**config.mk**
```make
export PLATFORM = asap7
export DESIGN_NAME = dest_drain
export DESIGN_NICKNAME = d
export VERILOG_FILES = /design/src/rtl/dest_drain.sv
export SDC_FILE = /design/constraint.sdc
export NUM_CORES = 1
export LEC_CHECK = 0
export ABC_AREA = 1
export BUFFER_PORTS_ARGS = -buffer_cell BUFx2_ASAP7_75t_R
export CAP_MARGIN = 20
export CORE_UTILIZATION = 55
export CORNER = TC
export CTS_CLUSTER_DIAMETER = 5
export DETAILED_ROUTE_END_ITERATION = 6
export PLACE_DENSITY = 0.82
export SLEW_MARGIN = 40
export SYNTH_ARGS = -nofsm -noshare
export SYNTH_HDL_FRONTEND = slang
export SYNTH_SLANG_ARGS = --single-unit
export TNS_END_PERCENT = 10
```
**constraint.sdc**
```tcl
# times in ps, capacitances in fF
create_clock -name clk -period 690 [get_ports clk]
set_input_delay 138 -clock clk [delete_from_list [all_inputs] [get_ports clk]]
set_output_delay 138 -clock clk [all_outputs]
set_load 0.5 [all_outputs]
```
**src/rtl/dest_drain.sv**
```systemverilog
// Drain stage behind destination FIFOs D0/D1: round-robin pop, capture, valid/ready delivery.
// Keeps per-destination saturating delivery counters and a sticky misroute flag.
module dest_drain #(
  parameter int unsigned WORD_SIZE = 6,
  parameter int unsigned DEST_BIT  = 4,
  parameter int unsigned CNT_W     = 8
) (
  input  logic                 clk,
  input  logic                 reset_L,
  input  logic                 enable,
  input  logic                 clear_counts,
  input  logic                 empty_D0,
  input  logic                 empty_D1,
  input  logic [WORD_SIZE-1:0] data_D0,
  input  logic [WORD_SIZE-1:0] data_D1,
  input  logic                 ready_out,
  output logic                 pop_D0,
  output logic                 pop_D1,
  output logic [WORD_SIZE-1:0] data_out,
  output logic                 valid_out,
  output logic                 dest_out,
  output logic [CNT_W-1:0]     count_D0,
  output logic [CNT_W-1:0]     count_D1,
  output logic                 misroute
);

  typedef enum logic [1:0] {StIdle, StArb, StFetch, StSend} state_e;

  localparam logic [CNT_W-1:0] CntOne = {{(CNT_W-1){1'b0}}, 1'b1};
  localparam logic [CNT_W-1:0] CntMax = {CNT_W{1'b1}};

  state_e               r_state;
  state_e               w_state_d;
  logic                 r_last;
  logic [WORD_SIZE-1:0] r_data;
  logic                 r_valid;
  logic                 r_dest;
  logic [CNT_W-1:0]     r_cnt0;
  logic [CNT_W-1:0]     r_cnt1;
  logic                 r_misroute;

  logic                 w_any;
  logic                 w_pick;
  logic                 w_hs;
  logic                 w_pop;
  logic [WORD_SIZE-1:0] w_fetch;

  always_comb begin
    w_any = ~empty_D0 | ~empty_D1;
    // With a single non-empty FIFO, empty_D0 alone tells which one it is.
    if (~empty_D0 & ~empty_D1) begin
      w_pick = ~r_last;
    end else begin
      w_pick = empty_D0;
    end
    w_hs  = (r_state == StSend) & ready_out;
    w_pop = enable & w_any & ((r_state == StArb) | w_hs);
  end

  assign pop_D0  = w_pop & ~w_pick;
  assign pop_D1  = w_pop & w_pick;
  // r_last holds the FIFO popped in the previous cycle, i.e. the one being fetched.
  assign w_fetch = r_last ? data_D1 : data_D0;

  always_comb begin
    w_state_d = r_state;
    unique case (r_state)
      StIdle:  if (enable) w_state_d = StArb;
      StArb: begin
        if (!enable) begin
          w_state_d = StIdle;
        end else if (w_any) begin
          w_state_d = StFetch;
        end
      end
      StFetch: w_state_d = StSend;
      StSend: begin
        if (ready_out) begin
          if (w_pop) begin
            w_state_d = StFetch;
          end else if (enable) begin
            w_state_d = StArb;
          end else begin
            w_state_d = StIdle;
          end
        end
      end
      default: w_state_d = StIdle;
    endcase
  end

  always_ff @(posedge clk or negedge reset_L) begin
    if (!reset_L) begin
      r_state    <= StIdle;
      r_last     <= 1'b1;
      r_data     <= '0;
      r_valid    <= 1'b0;
      r_dest     <= 1'b0;
      r_misroute <= 1'b0;
    end else begin
      r_state <= w_state_d;
      if (w_pop) begin
        r_last <= w_pick;
      end
      if (r_state == StFetch) begin
        r_data  <= w_fetch;
        r_dest  <= r_last;
        r_valid <= 1'b1;
        if (w_fetch[DEST_BIT] != r_last) begin
          r_misroute <= 1'b1;
        end
      end else if (w_hs) begin
        r_valid <= 1'b0;
      end
    end
  end

  always_ff @(posedge clk or negedge reset_L) begin
    if (!reset_L) begin
      r_cnt0 <= '0;
      r_cnt1 <= '0;
    end else if (clear_counts) begin
      r_cnt0 <= '0;
      r_cnt1 <= '0;
    end else if (w_hs) begin
      if (!r_dest && (r_cnt0 != CntMax)) begin
        r_cnt0 <= r_cnt0 + CntOne;
      end
      if (r_dest && (r_cnt1 != CntMax)) begin
        r_cnt1 <= r_cnt1 + CntOne;
      end
    end
  end

  assign data_out  = r_data;
  assign valid_out = r_valid;
  assign dest_out  = r_dest;
  assign count_D0  = r_cnt0;
  assign count_D1  = r_cnt1;
  assign misroute  = r_misroute;

endmodule
```
# [Word-level counts from Yosys, hierarchy flattened]
# Index checks and enable logic that the tools add are counted.
[classes] n_addsub=2 mul=0 div=0 magnitude_cmp=0 n_eq_ne=9 shifts=0 mux=17 n_bitwise=12 n_reduce_logical=12
[ops] cell="$mux W8" n=6
[ops] cell="$add A8 B1 Y8 const B" n=2
[ops] cell="$ne A8 B8 Y1 const B" n=2
[ops] cell="$mux W2" n=5
[ops] cell="$pmux W2 S4" n=1
[ops] cell="$reduce_bool A2 Y1" n=4
[ops] cell="$and A1 B1 Y1" n=6
[ops] cell="$mux W6" n=1
[ops] cell="$reduce_and A2 Y1" n=3
[ops] cell="$eq A2 B2 Y1 const B" n=2
[ops] cell="$mux W1" n=4
[ops] cell="$ne A2 B2 Y1 const B" n=2
[ops] cell="$not A1 Y1" n=4
[ops] cell="$ne A3 B3 Y1 const B" n=1
[ops] cell="$reduce_and A3 Y1" n=1
[ops] cell="$eq A2 B1 Y1 const B" n=1
[ops] cell="$logic_and A1 B1 Y1" n=2
[ops] cell="$logic_not A2 Y1" n=1
[ops] cell="$or A1 B1 Y1" n=2
[ops] cell="$logic_not A1 Y1" n=1
[ops] cell="$ne A1 B1 Y1" n=1
[totals] register_bits=28 latch_bits=0 ram_bits=0 romBits=0 inputBits=19 output_inout_bits=27 elab_cells=60 n_memories=0

# [Longest topological paths before layout]
# Gate-level depths: netlist (run 1).
[logic_depth] depth_word=7 mapped_depth=8 mapped_depth_nobuf=7

# [Least setup slack after synthesis (run 1)]
# Ideal clock, no wire load.
[synth_timing] kind="input to output" start="input port enable" end="output port pop_D1" arrival_time_ps=237.1 required_time_ps=552.0 setup_slack_ps=314.9 cell_stages=5 n_path_buf=0 cell_sequence="INVx1 OR3x1 NOR2x1 NAND2x1 INVx1"
[synth_between] elab_chain_len=3
[synth_rtl] element="from (decl)" line_no="10" source="input logic enable,"
[synth_rtl] element="$and A1 B1 Y1 (2 in a row)" line_no="57" source="w_pop = enable & w_any & ((r_state == StArb) | w_hs);"
[synth_rtl] element="$and A1 B1 Y1" line_no="61" source="assign pop_D1 = w_pop & w_pick;"
[synth_rtl] element="to (decl)" line_no="18" source="output logic pop_D1,"
# No other way between the ends.

# [Worst setup path in the final report (run 1)]
[layout_timing] start="register r_state[1]" end="output port pop_D1"
[layout_between] elab_chain_len=5 elab_cells_between_ends=6 classes_between="eq/ne: 2; bitwise: 4"
[layout_rtl] element="from (decl)" line_no="32" source="state_e r_state;"
[layout_rtl] element="from (signal assigned)" line_no="94" source="r_state <= StIdle;"
[layout_rtl] element="from (signal assigned)" line_no="101" source="r_state <= w_state_d;"
[layout_rtl] element="$eq A2 B2 Y1" line_no="56" source="w_hs = (r_state == StSend) & ready_out;"
[layout_rtl] element="$and A1 B1 Y1" line_no="56"
[layout_rtl] element="$or A1 B1 Y1 (*)" line_no="57"
[layout_rtl] element="$and A1 B1 Y1 (*)" line_no="57"
[layout_rtl] element="$and A1 B1 Y1 (*)" line_no="61"
# Mark *: on every way between the ends. The rest lies on a longest branch, timed or not.

==> summary.txt, run 1 <==
Outcome
  – Run status: finished clean

Logic synthesis
  – Synth area leader: DFFASRHQNx1
  – Post-synthesis compound-gate area fraction: between 20% and 30%
  – Simple-Gate Fraction of Synth Area: 24.6%
  – Number of distinct library cells after synthesis: 28
  – Area share of xor/xnor cells in the synthesized design: 3.75%
  – Cells after Synth: 194
  – Total of warnings raised by yosys: 1
  – Top-count cell post-synth: INVx1
  – Synth cell count leaders: INVx1 (36), DFFASRHQNx1 (28), NOR2x1 (27)
  – FFs w/ async S/R, synth: between 90% and 100%
  – Synth Cell Area: ~26 um2
  – Post-synth top flop: DFFASRHQNx1
  – Post-Syn Area per Cell: 0.132 um2
  – Largest family of logic cells by synthesized area: simple AND/OR/NAND/NOR gates
  – Adder-cell share of the synthesized area: 0%
  – Synth top area share: between 40% and 50%
  – Synthesized flop and latch total: 28
  – Sequential share of the synthesized area: 41.3%
  – Ranking of synthesized cells by area: DFFASRHQNx1 (41%), NOR2x1 (9.2%), INVx1 (6.1%)

STA
  – Fmax: around 2300 MHz
  – RSZ-0062 raised after global routing: no
  – Slew HR: 56.3%
  – Final TNS setup: 0 ps
  – Setup Viol. Count Final: 0
  – Final hold violations: 0
  – Final max-slew violation count: 0
  – Final period utilization: a little over three fifths
  – Worst slew pin tran: around 140 ps
  – Period minus WS final: approximately 430 ps
  – Clk_skew: 7.36 ps

Detailed routing
  – Vias per cell: 5.54
  – WL final: 434 um
  – 1st-iter DRT viols: 50
  – Initial DRT Pass Iterations: 2
  – Routed vias: 1739
  – WL per Instance: 1.38 um
  – Routed Antenna Nets: 0
  – DRC: 0

Min path
  – Hold_sp: valid_out$_DFFE_PN0P_
  – Hold Path Class: reg -> reg

Clocking
  – Post-CTS setup buffer count: 0
  – Hold Buf Count CTS: 0
  – Htree depth: 1
  – Sink Count: 28
  – Clk Latency, worst-skew pair: 54 ps
  – Root Driver: BUFx2
  – Maximum clock path buffer count: 2
  – Post_cts resized: 0
  – CTS tree: built
  – Clk pin slew, worst setup/hold paths: 46 ps
  – CTS Buf Count: 3

Final layout
  – Proportion of layout cells with a drive suffix above 1: 28.0%
  – Register Area: 10.6 um2
  – Post-layout nets: between 200 and 300
  – Non-filler cells, final: approximately 310
  – Diode count: 0
  – Fill cells: ~260
  – Multi-input logic area: about 13 um2
  – Synthesis-to-finish area growth: 22.1%

Place
  – HPWL after detailed placement: 344 um
  – IO Port Bufs: 45
  – Final GP Congestion: between 0.5 and 0.6
  – Placed insts: 310

Worst setup path
  – Critical R2R Launch: r_state[0]$_DFFE_PN0P_
  – Crit path cell chain: NOR2x1 -> OR3x1 -> NOR2x1 -> NAND2x1 -> INVx1 -> BUFx2
  – Most used cell, CP: NOR2x1
  – Crit path max fanout: 7
  – Crit end category: output pin
  – Max incr delay on CP: just under 100 ps
  – Crit-path slowest cell: DFFASRHQNx1
  – Startpoint Class: flop
  – WP data arrival: 294 ps
  – WP data required: between 500 and 600 ps
  – Crit. Startpoint: r_state[1]$_DFFE_PN0P_
  – Critical path type: reg -> out

Global route
  – M4 usage: between 3 and 4%
  – Global-route wire length before repair: approximately 730 um
  – GRT Max-Usage Layer: M2
  – Largest net degree at the start of global routing: 29
  – M3 usage: between 10% and 20%
  – Grt ovf: 0
  – GRT M2 Usage: between 15 and 20%
  – Vias in the first global route: approximately 1700
  – Total GRT Usage: 7.29%

Power
  – Max IR drop VDD: about 0.0011 V
  – Pleak: about 21 nW
  – Power Density: ~4800 mW/mm2

Run
  – Max_cap viols: 0

Floorplanning
  – Rows: 25
  – Die X: between 8 and 9 um
  – Die Height: 8.83 um
  – Top-level port count: 46
  – Initial core utilization: a little under three fifths
  – Die area: ~78 um2
  – Core box area: 45.9 um2
critical path: cells and delay by family, from the launching register on:
family        cells  cell delay (ps)
buf+inv           2               29
flops             1               97
simple gates      4              115
kinds of logic after synthesis:
family	count (synthesis)
and+or+nand+nor	63
buffers and inverters	45
xor gates and xnor gates	6
AOI/OAI and AO/OA	51
DFF	28
other	1
cell type report:
cell class              instances  share of cell area [%]
clock buffers                   3                   0.697
clock inverters                 1                   0.232
well taps                      50                    4.65
flip-flops and latches         28                    33.8
repair buffers                 45                    10.5
tie cells                      28                    3.91
inverters                      39                    5.63
multi-input cells             120                    40.6
worst paths after layout:
kind / end / slack, ps / depth (start not counted)
setup reg to reg: r_state[0]$_DFFE_PN0P_ / 366 / 7
setup / recovery: pop_D1 / 258 / 6
hold reg to reg: valid_out$_DFFE_PN0P_ / 55 / 1
min in group asynchronous: count_D1[3]$_DFFE_PN0P_ / 98 / 1
max in group asynchronous: r_last$_DFFE_PN1P_ / 531 / 1
hold / removal: valid_out$_DFFE_PN0P_ / 55 / 1
routing by layer:
metal / wire (um) / share of wire [%]
M2: 159 / 37
M3: 208 / 48
M4: 47 / 11
M5: 19 / 4.4
M6: 0 / 0
M7: 0 / 0
cell usage in the layout, fill, tap and decap left out, drive strengths merged, types with 6 or more instances in the layout:
master     instances
OA21               7
NAND3              6
TIEHI             28
AO21              16
NOR2              30
AOI21             13
OAI21             13
DFFASRHQN         28
INV               40
BUF               48
NAND2             18
XOR2               6
registers in the layout, indices dropped and copies added, names as in the netlist:
register and flops:
data_out 6, misroute 1, dest_out 1, count_D0 8, valid_out 1, r_last 1
r_state 2, count_D1 8
power by group:
| part | switching [W] | internal [W] |
|---|---|---|
| Combinational | 0.0000357 | 0.0000319 |
| Sequential | 0.0000118 | 0.0000516 |
| Clock | 0.0000148 | 0.00000518 |
stage by stage:
| step | hold slack (ps) | utilization, % | total power, W | instance area (um2) | worst slack, ps |
|---|---|---|---|---|---|
| detailed placement | 58.0 | 67.7 | 0.000133 | 31.1 | 261 |
| global route | 57.4 | 68.3 | 0.000158 | 31.4 | 242 |
| CTS | 56.2 | 68.3 | 0.000152 | 31.4 | 257 |
| finish | 55.5 | 68.3 | 0.000151 | 31.4 | 258 |
| floorplan | 55.3 | - | 0.000119 | 26.9 | 315 |
| global placement | 57.9 | 67.7 | 0.000132 | 31.1 | 264 |
Power figures use the tool's default switching activity.
==> inputs of run 2 (changes only) <==
==> constraint.sdc (replaced) <==
# times in ps, capacitances in fF
create_clock -name clk -period 450 [get_ports clk]
set_input_delay 90 -clock clk [delete_from_list [all_inputs] [get_ports clk]]
set_output_delay 90 -clock clk [all_outputs]
set_load 0.5 [all_outputs]
==> run 2 against run 1 <==
Sequential cell count unchanged. Largest power group unchanged. Global-route usage hardly changed. Clock-buffer cell count is 1 higher. Routed wire length fell by 2.1%. Die area unchanged. First-iteration DRC count down 56%. Critical path type unchanged. Cell area is 0.33% higher. Power is 57% higher. Utilization rose by 0.22 points. Sequential share of layout area down 0.11 points. Non-clock buffer count stayed put.
==> summary.txt, run 2 (same netlist as run 1, synthesis figures left out) <==
Detailed routing
  – Routed Antenna Nets: 0 (unchanged)
  – Routed vias: 1804 (+3.7%)
  – Initial DRT Pass Iterations: 3 (+1)
  – DRC: 0 (unchanged)
  – 1st-iter DRT viols: 22 (-56%)
  – Vias per cell: 5.75 (+3.7%)
  – WL per Instance: 1.35 um (-2.1%)
  – WL final: 425 um (-2.1%)

Run
  – Max_cap viols: 0 (unchanged)

STA
  – Worst slew pin tran: 140 ps (+0.00555 ps)
  – Slew HR: 56.3% (about the same)
  – Fmax: between 2000 and 3000 MHz
  – Final hold violations: 0 (unchanged)
  – Final period utilization: a little under nine tenths
  – Setup Viol. Count Final: 0 (unchanged)
  – Period minus WS final: between 300 and 400 ps
  – Clk_skew: 5.54 ps (-1.82 ps)
  – RSZ-0062 raised after global routing: no
  – Final TNS setup: 0 ps (unchanged)
  – PnR worst setup slack: 65.2 ps (-193 ps)
  – Hold Slack: 48.0 ps (-7.48 ps)
  – Final max-slew violation count: 0 (unchanged)

Clocking
  – Root Driver: BUFx2
  – CTS Buf Count: 3 (unchanged)
  – CTS tree: built
  – Maximum clock path buffer count: 2 (unchanged)
  – Clk Latency, worst-skew pair: 53 ps (about the same)
  – Sink Count: 28 (unchanged)
  – Clk pin slew, worst setup/hold paths: 48 ps (+2 ps)
  – Post_cts resized: 0 (unchanged)
  – Htree depth: 1 (unchanged)
  – Post-CTS setup buffer count: 0 (unchanged)
  – Hold Buf Count CTS: 0 (unchanged)

Final layout
  – Multi-input logic area: 12.7 um2 (unchanged)
  – Highest-count cells in the layout ignoring fill and taps: BUFx2 (48), INVx1 (36), DFFASRHQNx1 (28), TIEHIx1 (28), NOR2x1 (27)
  – Diode count: 0 (unchanged)
  – Most common cell after layout, fill and taps aside: BUFx2
  – Synthesis-to-finish area growth: 22.5%
  – Register Area: 10.6 um2 (unchanged)
  – Non-filler cells, final: 314 (unchanged)
  – Fill cells: 274 (+4.2%)
  – Proportion of layout cells with a drive suffix above 1: 28.0% (unchanged)
  – Post-layout nets: 284 (unchanged)

Worst setup path
  – Startpoint Class: flop
  – Crit end category: output pin
  – WP data required: 360 ps (-192 ps)
  – WP data arrival: 295 ps (about the same)
  – Critical path type: reg -> out
  – Crit path max fanout: 7 (unchanged)
  – Worst r2r path cells: 7 (unchanged)

Global route
  – Grt ovf: 0 (unchanged)
  – Total GRT Usage: 7.24% (-0.046 points)
  – Vias in the first global route: 1722 (+3.1%)
  – Largest net degree at the start of global routing: 29 (unchanged)
  – Global-route wire length before repair: 734 um (+1.2%)

Power
  – Total power: 0.000237 W (+57%)
  – Power Density: 7520 mW/mm2 (+56%)
  – Pleak: 21.5 nW (+0.76%)
  – Max IR drop VDD: 0.00161 V (+46%)

Place
  – Final GP Congestion: 0.504 (-0.81%)
  – IO Port Bufs: 45 (unchanged)
  – HPWL after detailed placement: 344 um (+0.12%)
  – Placed insts: 310 (unchanged)
  – Setup WS pre-CTS: 117 ps (-144 ps)

Floorplanning
  – Initial core utilization: 55.9% (unchanged)
  – Die Height: 8.83 um (unchanged)
  – Top-level port count: 46 (unchanged)
  – Core box area: 45.9 um2 (unchanged)
  – Rows: 25 (unchanged)
  – Die area: 78.0 um2 (unchanged)
  – Die X: 8.83 um (unchanged)

Outcome
  – Run status: finished clean

Min path
  – Hold Path Class: in -> async
[run 2: path summary, 6_finish.rpt]
kind	from	slack [ps]	endpoint
setup / recovery	r_state[1]$_DFFE_PN0P_	65	pop_D1
hold / removal	reset_L	48	count_D1[0]$_DFFE_PN0P_
setup reg to reg	r_state[0]$_DFFE_PN0P_	132	r_state[0]$_DFFE_PN0P_
hold reg to reg	valid_out$_DFFE_PN0P_	57	valid_out$_DFFE_PN0P_
max in group asynchronous	reset_L	338	r_last$_DFFE_PN1P_
min in group clk	ready_out	49	valid_out$_DFFE_PN0P_
[run 2: layout make-up]
type / count / area share (%)
Clock buffer: 4 / 1.25
Inverter: 39 / 5.61
Multi-Input combinational cell: 120 / 40.5
Sequential cell: 28 / 33.7
Tap cell: 50 / 4.63
Tie cell: 28 / 3.89
Timing Repair Buffer: 45 / 10.4
[run 2: per-layer routing]
| layer | global-route usage, % | wire length, um | share of wire, % | vias up |
|---|---|---|---|---|
| M1 | - | - | - | 713 |
| M2 | 15.5 | 160 | 38 | 970 |
| M3 | 14.2 | 198 | 47 | 99 |
| M4 | 3.19 | 48 | 11 | 22 |
| M5 | 2.51 | 17 | 4.0 | 0 |
| M6 | 0 | 0 | 0 | 0 |
| M7 | 0 | 0 | 0 | - |
[run 2: per-stage QoR]
step                      utilization (%)  area (um2)
final                                68.5        31.5
after global routing                 68.5        31.5
after CTS                            68.5        31.5
after detailed placement             67.7        31.1
after global placement               67.7        31.1
after floorplan                         -        26.9
[run 2: worst max-delay path, stage by stage (launching register included)]
cell and delay [ps]:
DFFASRHQNx1 97, NOR2x1 32, OR3x1 40, NOR2x1 23, NAND2x1 18, INVx1 12, BUFx2 18
[run 2: power by group]
part / internal (W) / switching, W / leakage (nW)
logic: 0.0000488 / 0.0000543 / 16.6
registers: 0.0000791 / 0.0000179 / 4.43
clock network: 0.0000144 / 0.0000220 / 0.443
==> inputs of run 3 (changes only) <==
--- a/config.mk
+++ b/config.mk
@@ -8,11 +8,12 @@
 export ABC_AREA = 1
 export BUFFER_PORTS_ARGS = -buffer_cell BUFx2_ASAP7_75t_R
 export CAP_MARGIN = 20
-export CORE_UTILIZATION = 55
+export CORE_UTILIZATION = 45
 export CORNER = TC
 export CTS_CLUSTER_DIAMETER = 5
 export DETAILED_ROUTE_END_ITERATION = 6
-export PLACE_DENSITY = 0.82
+export PLACE_DENSITY = 0.69
+export RECOVER_POWER = 100
 export SLEW_MARGIN = 40
 export SYNTH_ARGS = -nofsm -noshare
 export SYNTH_HDL_FRONTEND = slang
==> constraint.sdc (replaced) <==
# times in ps, capacitances in fF
create_clock -name clk -period 440 [get_ports clk]
set_input_delay 88 -clock clk [delete_from_list [all_inputs] [get_ports clk]]
set_output_delay 88 -clock clk [all_outputs]
set_load 0.5 [all_outputs]
==> run 3 against run 2 <==
Sequential share of layout area grew 0.25 points. Critical path depth is the same. Combinational power is essentially flat. Non-clock buffer count is the same. Critical endpoint unchanged. Utilization shrank 11 points. Worst hold slack lost 1.8 ps. Highest routed layer unchanged. Largest cell class unchanged. Global-route usage shrank 1.0 points. Setup slack lost 9.0 ps. Largest power group unchanged. Cell count grew 0.96%. First-iteration DRC count grew 14%. Clock skew shrank 0.94 ps.
==> summary.txt, run 3 (same netlist as run 1, synthesis figures left out) <==
STA
  – Clk_skew: 4.61 ps (-0.938 ps)
  – Final max-slew violation count: 0 (unchanged)
  – Period minus WS final: 384 ps
  – Fmax: roughly 2600 MHz
  – Final period utilization: 87.2%
  – Slew HR: 57.5% (+1.2 points)
  – Setup Viol. Count Final: 0 (unchanged)
  – Final hold violations: 0 (unchanged)
  – Worst slew pin tran: 136 ps (-3.89 ps)
  – RSZ-0062 raised after global routing: no
  – Final TNS setup: 0 ps (unchanged)

Power
  – Max IR drop VDD: 0.00188 V (+17%)
  – Pleak: 20.9 nW (-2.7%)
  – Total power: 0.000233 W (-1.6%)
  – Power Density: 7450 mW/mm2 (-0.88%)

Detailed routing
  – Vias per cell: 5.46 (-5.0%)
  – 1st-iter DRT viols: 25 (+14%)
  – Routed Antenna Nets: 0 (unchanged)
  – WL final: 421 um (-0.94%)
  – Routed vias: 1730 (-4.1%)
  – DRC: 0 (unchanged)
  – Initial DRT Pass Iterations: 4 (+1)
  – WL per Instance: 1.33 um (-1.9%)

Worst setup path
  – Startpoint Class: flop
  – Crit-path slowest cell: DFFASRHQNx1
  – Critical path type: reg -> out
  – CP Depth: 6 (unchanged)
  – Crit path buffers/inverters: 2 (unchanged)
  – Crit path cell chain: NOR2x1 -> OR3x1 -> NOR2x1 -> NAND2x1 -> INVx1 -> BUFx2
  – Most used cell, CP: NOR2x1
  – WP data required: 352 ps (-8 ps)
  – Worst path top cell family by delay: simple AND/OR/NAND/NOR gates
  – Crit path max fanout: 7 (unchanged)
  – WP data arrival: 296 ps (about the same)
  – Crit end category: output pin
  – Worst r2r path cells: 7 (unchanged)
  – Max incr delay on CP: 98 ps (about the same)

Floorplanning
  – Rows: 27 (+8.0%)
  – Top-level port count: 46 (unchanged)
  – Die area: 91.3 um2 (+17%)
  – Initial core utilization: 46.9% (-9.0 points)
  – Die Height: 9.55 um (+8.2%)
  – Die X: 9.55 um (+8.2%)
  – Core box area: 54.7 um2 (+19%)

Global route
  – Global-route wire length before repair: 730 um (-0.54%)
  – Largest net degree at the start of global routing: 29 (unchanged)
  – Vias in the first global route: 1722 (unchanged)
  – Total GRT Usage: 6.20% (-1.0 points)
  – Grt ovf: 0 (unchanged)

Clocking
  – CTS tree: built
  – Htree depth: 1 (unchanged)
  – Post_cts resized: 0 (unchanged)
  – Hold Buf Count CTS: 0 (unchanged)
  – Maximum clock path buffer count: 2 (unchanged)
  – Sink Count: 28 (unchanged)
  – Post-CTS setup buffer count: 0 (unchanged)
  – CTS Buf Count: 3 (unchanged)
  – Clk Latency, worst-skew pair: 51 ps (-2 ps)
  – Clk pin slew, worst setup/hold paths: 45 ps (-3 ps)
  – Root Driver: BUFx2

Final layout
  – Multi-input logic area: 12.6 um2 (-0.92%)
  – Synthesis-to-finish area growth: 21.6%
  – Register Area: 10.6 um2 (unchanged)
  – Diode count: 0 (unchanged)
  – Most common cell after layout, fill and taps aside: BUFx2
  – Fin area: 31.2 um2 (-0.74%)
  – Post-layout nets: 284 (unchanged)
  – Highest-count cells in the layout ignoring fill and taps: BUFx2 (48), INVx1 (39), DFFASRHQNx1 (28), TIEHIx1 (28), NOR2x1 (27)
  – Proportion of layout cells with a drive suffix above 1: 26.2% (-1.8 points)
  – Utilization after layout: 57.1% (-11 points)
  – Non-filler cells, final: 317 (+0.96%)
  – Fill cells: 339 (+24%)

Place
  – Final GP Congestion: 0.533 (+5.7%)
  – Placed insts: 314 (+1.3%)
  – Placed cell areas: 31.2 um2 (+0.38%)
  – HPWL after detailed placement: 345 um (+0.26%)
  – IO Port Bufs: 45 (unchanged)

Outcome
  – Run status: finished clean

Min path
  – Hold Path Class: in -> async

Run
  – Max_cap viols: 0 (unchanged)
==> run 3: changes by cell type in the layout (fill, tap and decap cells not counted), sizes merged <==
| cell | previous run | this run |
|---|---|---|
| BUF | 49 | 48 |
==> run 3: worst paths after layout <==
path | start | end | slack, ps
max | r_state[1]$_DFFE_PN0P_ | pop_D1 | 56
max in group asynchronous | reset_L | r_last$_DFFE_PN1P_ | 328
min in group clk | ready_out | valid_out$_DFFE_PN0P_ | 47
min | reset_L | count_D0[5]$_DFFE_PN0P_ | 46
max reg2reg | r_state[0]$_DFFE_PN0P_ | r_state[1]$_DFFE_PN0P_ | 106
min reg2reg | count_D0[7]$_DFFE_PN0P_ | count_D0[7]$_DFFE_PN0P_ | 56
==> run 3: worst reg2reg max path, stage by stage (launching register included) <==
cell and delay [ps]:
DFFASRHQNx1 96, INVx1 37, NOR2x1 51, INVx1 57
OA21x2 32, OR2x2 26, NAND2x1 14, OAI21x1 9
==> run 3: final cells by class <==
cell class	count	share of cell area, %
multi-input cells	120	40.4
flip-flops and latches	28	34.0
repair buffers	45	10.5
inverters	39	5.46
well taps	54	5.04
tie cells	28	3.92
clock buffers	3	0.700
==> run 3: report_power, final <==
part	switching (W)	total, W	internal, W
clock network	0.0000217	0.0000289	0.00000719
logic	0.0000552	0.000105	0.0000495
registers	0.0000183	0.0000991	0.0000809
==> run 3: per-layer routing <==
| metal | part of all wire [%] | up-vias | routed length (um) | global-route usage (%) |
|---|---|---|---|---|
| M7 | 0 | - | 0 | 0 |
| M2 | 40 | 921 | 167 | 13.2 |
| M6 | 0 | 0 | 0 | 0 |
| M3 | 45 | 78 | 189 | 11.7 |
| M4 | 12 | 19 | 49 | 3.81 |
| M1 | - | 712 | - | - |
| M5 | 3.3 | 0 | 14 | 1.82 |
==> run 3: metrics by stage <==
stage                     setup WS (ps)  hold slack (ps)
final                              56.2             46.2
after CTS                          55.9             47.0
after global placement              114             57.8
after global routing               44.4             44.0
after floorplan                     165             55.3
after detailed placement            111             58.3
